## config.mk

```make
export PLATFORM = asap7
export DESIGN_NAME = matrix_tile_scheduler
export DESIGN_NICKNAME = d
export VERILOG_FILES = /design/src/rtl/matrix_tile_scheduler.sv
export SDC_FILE = /design/constraint.sdc
export NUM_CORES = 1
export LEC_CHECK = 0
export BUFFER_PORTS_ARGS = -buffer_cell BUFx2_ASAP7_75t_R
export CORE_UTILIZATION = 51
export CORNER = WC
export DETAILED_ROUTE_END_ITERATION = 8
export MAX_ROUTING_LAYER = M5
export PLACE_DENSITY = 0.79
export SLEW_MARGIN = 20
export SYNTH_ARGS = -nofsm -noshare
export SYNTH_HDL_FRONTEND = slang
export SYNTH_SLANG_ARGS = --single-unit
```

## constraint.sdc

```tcl
# times in ps, capacitances in fF
create_clock -name clk -period 605 [get_ports clk]
set_input_delay 0 -clock clk [delete_from_list [all_inputs] [get_ports clk]]
set_output_delay 0 -clock clk [all_outputs]
set_load 5 [all_outputs]
```

## src/rtl/matrix_tile_scheduler.sv

```systemverilog
// Walks the C tile grid of one matrix-multiply job in row-major order and
// issues one per-tile descriptor at a time to the 8x8 MAC-array controller.
module matrix_tile_scheduler #(
  parameter int TILE      = 8,
  parameter int M_TILES_W = 8
) (
  input  logic                 clk,
  input  logic                 rst,
  input  logic                 job_valid,
  output logic                 job_ready,
  input  logic [14:0]          job_a_base,
  input  logic [16:0]          job_b_base,
  input  logic [14:0]          job_c_base,
  input  logic [14:0]          job_a_line,
  input  logic [16:0]          job_b_line,
  input  logic [14:0]          job_c_line,
  input  logic [11:0]          job_k,
  input  logic [M_TILES_W-1:0] job_m_tiles,
  input  logic [M_TILES_W-1:0] job_n_tiles,
  output logic                 ctrl_valid,
  output logic [14:0]          ctrl_a_addr,
  output logic [16:0]          ctrl_b_addr,
  output logic [14:0]          ctrl_c_addr,
  output logic [14:0]          ctrl_a_line,
  output logic [16:0]          ctrl_b_line,
  output logic [14:0]          ctrl_c_line,
  output logic [11:0]          ctrl_matrix_n,
  input  logic                 req_valid,
  output logic                 busy,
  output logic                 done
);

  typedef enum logic [1:0] {IDLE = 2'd0, ISSUE = 2'd1, DONE = 2'd2} state_t;

  localparam logic [M_TILES_W-1:0] ONE = {{(M_TILES_W-1){1'b0}}, 1'b1};

  state_t                 state;
  state_t                 state_next;
  logic [M_TILES_W-1:0]   tile_i;
  logic [M_TILES_W-1:0]   tile_j;
  logic [M_TILES_W-1:0]   m_tiles;
  logic [M_TILES_W-1:0]   n_tiles;
  logic [16:0]            b_base;
  logic [14:0]            c_row_base;
  logic [14:0]            c_stride;
  logic                   transfer;
  logic                   last_col;
  logic                   last_row;
  logic                   job_empty;

  always_comb begin
    state_next = state;
    transfer   = (state == ISSUE) && req_valid;
    last_col   = (tile_j == (n_tiles - ONE));
    last_row   = (tile_i == (m_tiles - ONE));
    job_empty  = (job_m_tiles == '0) || (job_n_tiles == '0) || (job_k == 12'd0);
    case (state)
      IDLE: begin
        if (job_valid) begin
          state_next = job_empty ? DONE : ISSUE;
        end else begin
          state_next = IDLE;
        end
      end
      ISSUE: begin
        if (transfer && last_col && last_row) begin
          state_next = DONE;
        end else begin
          state_next = ISSUE;
        end
      end
      DONE:    state_next = IDLE;
      default: state_next = IDLE;
    endcase
  end

  // Status flags are registered from the next state so they line up with it.
  always_ff @(posedge clk) begin
    if (rst) begin
      state         <= IDLE;
      job_ready     <= 1'b1;
      ctrl_valid    <= 1'b0;
      busy          <= 1'b0;
      done          <= 1'b0;
      tile_i        <= '0;
      tile_j        <= '0;
      m_tiles       <= '0;
      n_tiles       <= '0;
      b_base        <= 17'd0;
      c_row_base    <= 15'd0;
      c_stride      <= 15'd0;
      ctrl_a_addr   <= 15'd0;
      ctrl_b_addr   <= 17'd0;
      ctrl_c_addr   <= 15'd0;
      ctrl_a_line   <= 15'd0;
      ctrl_b_line   <= 17'd0;
      ctrl_c_line   <= 15'd0;
      ctrl_matrix_n <= 12'd0;
    end else begin
      state      <= state_next;
      job_ready  <= (state_next == IDLE);
      ctrl_valid <= (state_next == ISSUE);
      busy       <= (state_next != IDLE);
      done       <= (state_next == DONE);
      if ((state == IDLE) && job_valid) begin
        tile_i        <= '0;
        tile_j        <= '0;
        m_tiles       <= job_m_tiles;
        n_tiles       <= job_n_tiles;
        b_base        <= job_b_base;
        c_row_base    <= job_c_base;
        c_stride      <= job_c_line << $clog2(TILE);
        ctrl_a_addr   <= job_a_base;
        ctrl_b_addr   <= job_b_base;
        ctrl_c_addr   <= job_c_base;
        ctrl_a_line   <= job_a_line;
        ctrl_b_line   <= job_b_line;
        ctrl_c_line   <= job_c_line;
        ctrl_matrix_n <= job_k;
      end else if (transfer) begin
        // Addresses advance by accumulation; wrap is the natural modulo of each width.
        if (last_col) begin
          tile_j      <= '0;
          ctrl_b_addr <= b_base;
          if (!last_row) begin
            tile_i      <= tile_i + ONE;
            ctrl_a_addr <= ctrl_a_addr + 15'd1;
            c_row_base  <= c_row_base + c_stride;
            ctrl_c_addr <= c_row_base + c_stride;
          end else begin
            tile_i      <= tile_i;
            ctrl_a_addr <= ctrl_a_addr;
            c_row_base  <= c_row_base;
            ctrl_c_addr <= ctrl_c_addr;
          end
        end else begin
          tile_j      <= tile_j + ONE;
          ctrl_b_addr <= ctrl_b_addr + 17'd1;
          ctrl_c_addr <= ctrl_c_addr + 15'd1;
        end
      end else begin
        tile_i <= tile_i;
      end
    end
  end

endmodule

```

==> results of run 1 <==
[cell type report]
| class | instances | area, sq um | area share, % |
|---|---|---|---|
| Multi-Input combinational cell | 719 | 78.0 | 39.6 |
| Timing Repair Buffer | 702 | 52.2 | 26.5 |
| Sequential cell | 174 | 50.7 | 25.8 |
| Inverter | 145 | 6.39 | 3.24 |
| Clock buffer | 27 | 5.73 | 2.91 |
| Tap cell | 124 | 3.62 | 1.84 |
| Clock inverter | 4 | 0.350 | 0.178 |
[cells by family (layout without fill, tap and decap cells)]
group                      count (synthesis)  count (layout)  share of synthesized area [%]
xor gates and xnor gates                  64              64                           6.96
adders and majority gates                  9               9                          0.851
buffers and inverters                    314             878                           12.8
AOI/OAI and AO/OA                        299             299                           23.5
DFF                                      174             174                           34.4
and+or+nand+nor                          347             347                           21.5
[worst max-delay path, stage by stage (launching register included)]
cell and delay [ps]:
DFFHQNx1 88, BUFx3 35, AND3x1 39, XNOR2x2 59, OR3x1 46, OR4x1 80
OR3x1 70, BUFx6f 42, OR3x1 49, AOI21x1 18, OA21x2 41
[layer usage]
| metal | share of wire [%] | vias to the layer above | wire length, um |
|---|---|---|---|
| M7 | 0 | - | 0 |
| M6 | 0 | 0 | 0 |
| M5 | 3.9 | 0 | 147 |
| M4 | 10 | 153 | 383 |
| M3 | 52 | 832 | 1950 |
| M2 | 34 | 6743 | 1290 |
| M1 | - | 5081 | - |
[cells in the mapped netlist]
| master | n | area, sq um |
|---|---|---|
| AND5x1 | 6 | 0.700 |
| BUFx6f | 1 | 0.146 |
| OA31x2 | 1 | 0.219 |
| OR4x1 | 17 | 1.74 |
| AND2x2 | 31 | 2.71 |
| AO221x1 | 7 | 1.02 |
| OR2x2 | 93 | 8.14 |
| AOI211x1 | 8 | 1.40 |
| AND4x1 | 8 | 0.816 |
| OA22x2 | 2 | 0.292 |
| INVx1 | 145 | 6.34 |
| XOR2x2 | 16 | 2.57 |
| AOI21x1 | 17 | 1.98 |
| OA221x2 | 2 | 0.467 |
| NOR3x1 | 5 | 0.802 |
| AO21x1 | 41 | 3.59 |
| MAJx2 | 8 | 1.05 |
| AOI221x1 | 2 | 0.408 |
| AO211x2 | 3 | 0.700 |
| NOR2x1 | 43 | 3.76 |
| OAI22x1 | 2 | 0.292 |
| AND3x1 | 28 | 2.45 |
| OA222x2 | 4 | 0.700 |
| XNOR2x2 | 48 | 7.70 |
| FAx1 | 1 | 0.204 |
| DFFHQNx1 | 174 | 50.7 |
| AO22x1 | 3 | 0.394 |
| NAND3x1 | 1 | 0.160 |
| OA21x2 | 62 | 6.33 |
| OR3x1 | 41 | 3.59 |
| BUFx2 | 164 | 12.0 |
| OR5x1 | 9 | 1.05 |
| BUFx3 | 4 | 0.350 |
| OA211x2 | 112 | 13.1 |
| AO32x1 | 9 | 1.05 |
| AND4x2 | 1 | 0.117 |
| NAND2x1 | 64 | 5.60 |
| OAI21x1 | 24 | 2.80 |
[path summary, 6_finish.rpt]
check | startpoint | to | slack [ps]
worst min-delay path | job_n_tiles[0] | n_tiles[0] | 1
worst max register to register | n_tiles[2] | ctrl_a_addr[7] | 4
worst min register to register | b_base[0] | b_base[0] | 77
worst max-delay path | n_tiles[2] | ctrl_a_addr[7] | 4
[power breakdown]
| part | switching (mW) | internal (mW) |
|---|---|---|
| sequential | 0.0160 | 0.294 |
| combinational | 0.107 | 0.120 |
| clock | 0.102 | 0.158 |
| total | 0.225 | 0.572 |
[state kept, by name, summed over array words and instances, names as in the netlist]
signal / flops
b_base: 17
ctrl_b_addr: 17
ctrl_b_line: 17
c_row_base: 15
ctrl_a_addr: 15
ctrl_a_line: 15
ctrl_c_addr: 15
ctrl_c_line: 15
ctrl_matrix_n: 12
m_tiles: 8
n_tiles: 8
tile_i: 8
tile_j: 8
busy: 1
ctrl_valid: 1
done: 1
job_ready: 1
[per-stage QoR]
step	TNS, ps	instances	area, sq um
after floorplan	-13.1	1207	147
after detailed placement	0	1450	160
after CTS	0	1788	189
after global placement	0	1450	160
final	0	1895	197
after global routing	-10.6	1895	197
[cell usage in the layout (no fill, tap or decap), types with 41 or more instances in the layout]
master | synthesis | routed
OR2x2 | 93 | 93
DFFHQNx1 | 174 | 174
NOR2x1 | 43 | 43
INVx1 | 145 | 144
XNOR2x2 | 48 | 48
OR3x1 | 41 | 41
BUFx2 | 164 | 683
OA21x2 | 62 | 62
NAND2x1 | 64 | 64
OA211x2 | 112 | 112
[repair_timing]
| action | CTS | global route |
|---|---|---|
| gates resized for setup | 1 | 8 |
| hold endpoints to repair | 159 | 58 |
| pin swaps | 1 | 9 |
| setup endpoints to repair | 4 | 31 |
| hold buffers | 299 | 105 |
| setup buffers | 8 | 3 |
==> results.md, run 1 <==
- Clock insertion delay at the later pin of the skew report: roughly 130 ps
- IO buf count: about 240
- Clock sink count: roughly 170
- Initial core utilization: about half
- R2R depth: 10
- Total power: 0.799 mW
- Die Y: approximately 19 um
- Crit Path Max Fanout: 8
- Worst-path clk slew: ~27 ps
- Most used routing layer: M3
- Area grow syn2layout: 33.6%
- CP arrival: ~700 ps
- Largest net degree at the start of global routing: 69
- Clock skew: between 15 and 20 ps
- Routed len/inst: roughly 2 um
- Worst hold stages: 5
- CTS max path bufs: 2
- PwrDens: between 4000 and 5000 mW/mm^2
- CTS Root Cell: BUFx4
- First-pass GRT wire length: approximately 5600 um
- Final setup violation count: 0
- # fillers: approximately 1200
- Num CTS Buffers: 17
- Fin crit share: between 90 and 100%
- Crit. End Element: flop
- Hold Crit Class: input pin to flop
- Grt M4 use: under 10%
- Dpl hpwl: about 2300 um
- GPL Wtd Cong: a little over 0.6
- DR iter-0 viols: approximately 230
- Post-synthesis net count: around 1300
- Min Hold Slack: 1.21 ps
- Vias in the first global route: about 12000
- DRT antenna net count: 0
- RSZ-0062 raised after global routing: yes
- CTS tree: built
- Synth warn: 1
- Outcome: completed
- Share of post-route cells with drive strength above 1: a little over three fifths
- Endpoints failing hold: 0
- WP data required: between 700 and 800 ps
- Row cnt: 62
- Synthesized cell area: ~150 sq um
- H-tree depth: 4
- Slew Limit Fails: 0
- Syn avg cell area: around 0.12 sq um
- DRT Pass-1 Iters: 4
- Grt ovf: 0
- Worst Slack Setup Final: approximately 3.7 ps
- FF+latch count, synth: 174
- Nets@finish: roughly 1900
- Relative slew slack: around 29%
- Worst-margin pin slew: ~230 ps
- DIE WIDTH: between 15 and 20 um
- M2 Track Usage GR: 24.6%
- Sequential area share after synthesis: between 30% and 40%
- DR vias: roughly 13000
- Post-Syn Instances: ~1200
- Number of remaining DRC errors: 0
- GR Layer Usage M3: about a quarter
- Achievable Freq: between 1.5 and 2 GHz
- GR Util All Layers: between 10% and 20%
- Pre-CTS setup slack: 2.29 ps
- Max Cap Viol: 0
- Core Util, Final: between 60% and 70%
- Die area: between 300 and 400 sq um
- Crit path time final: about 600 ps
- Synth unique cells: 38
- Critical Setup Path Class: flop to flop
- Startpoint types: flop
- Peak supply drop: roughly 1800 uV
- Lkg Pwr: 2530 nW
- DRT Wirelength: about 3800 um
- Total core area: between 200 and 300 sq um
- ANT cells: 0
- Ports: approximately 240
- Vias per inst: about 6.8
Power figures use the tool's default switching activity.
==> inputs of run 2 (changes only) <==
CORE_MARGIN = 0.5   (was unset)
RECOVER_POWER = 100   (was unset)
==> results.md, run 2 (synthesized netlist as in run 1, its figures left out) <==
- Num CTS Buffers: 17 (unchanged)
- Nets@finish: 1876 (-0.53%)
- Crit Path Max Fanout: 8 (unchanged)
- DRT antenna net count: 0 (unchanged)
- Hold Crit Class: input pin to flop
- Worst R2R Start: m_tiles[3]
- Worst-margin pin slew: 251 ps (+23.3 ps)
- Lkg Pwr: 2510 nW (-0.69%)
- Area grow syn2layout: 33.5% (about the same)
- DR vias: 13000 (+1.6%)
- DRT Pass-1 Iters: 4 (unchanged)
- H-tree depth: 4 (unchanged)
- Dpl hpwl: 2170 um (-6.4%)
- Setup TNS: 0 ps (unchanged)
- Largest net degree at the start of global routing: 80 (+16%)
- Vias per inst: 6.90 (+2.1%)
- Endpoints failing hold: 0 (unchanged)
- Clock sink count: 174 (unchanged)
- M3 WL: 1940 um (-0.36%)
- Switching Fraction: 29.0% (+0.93 points)
- DIE WIDTH: 18.0 um (-5.3%)
- PwrDens: 4100 mW/mm^2 (+1.0%)
- DP Area: 160 sq um (-0.38%)
- Fin crit share: 99.9% (+0.50 points)
- GPL Wtd Cong: 0.602 (-0.53%)
- M2 Wirelength: 1300 um (+0.78%)
- CTS Root Cell: BUFx4
- DRT Wirelength: 3760 um (-0.21%)
- Outcome: completed
- Startpoint types: flop
- Relative slew slack: 21.6% (-7.3 points)
- Worst-path clk slew: 25 ps (-2 ps)
- Worst hold stages: 5 (unchanged)
- CTS max path bufs: 2 (unchanged)
- Sequential power share: 38.6% (-0.3 points)
- Switching Power: 0.234 mW (+4.3%)
- Total core area: 284 sq um (unchanged)
- Most frequent cells in the layout: 672 x BUFx2, 174 x DFFHQNx1, 144 x INVx1
- Combinational share of power: 28.3% (-0.3 points)
- Critical Setup Path Class: flop to flop
- Number of remaining DRC errors: 0 (unchanged)
- Crit path time final: 604 ps (+3.02 ps)
- ANT cells: 0 (unchanged)
- R2R depth: 10 (unchanged)
- IO buf count: 235 (unchanged)
- M4 WL: 370 um (-3.4%)
- Most common cell after layout, fill and taps aside: BUFx2
- RSZ-0062 raised after global routing: yes
- Share of post-route cells with drive strength above 1: 63.1% (-0.13 points)
- Ports: 236 (unchanged)
- DR iter-0 viols: 294 (+27%)
- Largest regs: b_base (17), ctrl_b_addr (17), ctrl_b_line (17)
- Min Hold Slack: 5.82 ps (+4.61 ps)
- Crit. End Element: flop
- Grt ovf: 0 (unchanged)
- Clock insertion delay at the later pin of the skew report: 129 ps (-5 ps)
- Slew Limit Fails: 0 (unchanged)
- Die Y: 18.0 um (-5.3%)
- GR Util All Layers: 16.9% (+1.6 points)
- CP arrival: 706 ps (+2 ps)
- Clock share of power: 33.1% (+0.6 points)
- Die area: 324 sq um (-10%)
- Worst reg-to-reg setup slack: 0.7 ps (-3 ps)
- First-pass GRT wire length: 5480 um (-2.1%)
- Max Cap Viol: 0 (unchanged)
- Final setup violation count: 0 (unchanged)
- Peak supply drop: 2140 uV (+20%)
- Row cnt: 62 (unchanged)
- Clock skew: 9.52 ps (-6.66 ps)
- Initial core utilization: 51.9% (unchanged)
- Routed len/inst: 1.99 um (+0.26%)
- CTS tree: built
- R2r endpoint: ctrl_a_addr[11]
- Core Util, Final: 69.3% (about the same)
- Achievable Freq: 1.65 GHz (-0.50%)
- Vias in the first global route: 11700 (-1.7%)
- Final Cell Area: 197 sq um (about the same)
- Cell-internal power: 0.570 mW (-0.35%)
- Hold_sp: job_m_tiles[3]
- Hold Path End: m_tiles[3]
- WP data required: 707 ps (about the same)
## run 2: changes by cell type in the layout (fill, tap and decap cells not counted), moves of 2 or more
cell / previous run / this run
BUFx2: 683 / 672
BUFx6f: 11 / 5
BUFx10: 16 / 19
INVx6: 0 / 3
BUFx3: 9 / 11
BUFx4f: 4 / 2
BUFx5: 1 / 3
INVx3: 2 / 0
NAND2x1: 64 / 62
NAND2x2: 0 / 2
## run 2: final cells by class
type	instances	area, sq um
flip-flops and latches	174	50.7
clock inverters	8	1.33
repair buffers	692	51.1
fillers	1202	87.1
clock buffers	24	5.41
multi-input cells	719	78.1
inverters	145	6.39
well taps	124	3.62
## run 2: layer usage
metal	vias up	GRT usage [%]	part of all wire, %
M1	5061	-	-
M2	6849	28.8	35
M3	946	27.5	52
M4	163	3.29	9.8
M5	0	3.25	3.9
M6	0	-	0
M7	-	-	0
## run 2: worst max-delay path: stages, from the launching register on
cell	delay [ps]
DFFHQNx1	97
AND5x1	84
AND5x1	69
OR3x1	35
AND5x1	64
OR3x1	46
BUFx3	53
NOR2x1	31
OR3x1	49
BUFx2	33
AOI21x1	17
## run 2: stage by stage
stage	power, mW	cells	worst slack [ps]
after CTS	0.791	1773	5.47
final	0.806	1886	0.726
after floorplan	0.475	1207	-13.1
after global placement	0.502	1443	16.4
after global routing	0.824	1886	-5.18
after detailed placement	0.504	1443	6.11
## run 2: how the worst max path moves through the flow
stage	start	slack (ps)	cells past startpoint	end
global route	m_tiles[3]	-5	10	ctrl_a_addr[11]
global placement	n_tiles[2]	16	11	ctrl_a_addr[3]
finish	m_tiles[3]	0.7	10	ctrl_a_addr[11]
detailed placement	n_tiles[2]	6	11	ctrl_a_addr[3]
floorplan	n_tiles[0]	-13	10	tile_i[7]
CTS	n_tiles[2]	5	11	ctrl_a_addr[3]
## run 2: power groups by stage
stage	registers (mW)	logic, mW	clock network (mW)
3_5_place_dp	0.319	0.185	0
3_3_place_gp	0.319	0.184	0
6_report	0.311	0.228	0.267
2_1_floorplan	0.319	0.156	0
5_1_grt	0.312	0.236	0.276
4_1_cts	0.310	0.213	0.268
## run 2: repair_timing
item	4_1_cts	5_1_grt
setup endpoints to repair	0	27
hold buffers	298	108
endpoints found under the hold margin	159	55
setup buffers	0	3
gates resized for setup	0	13
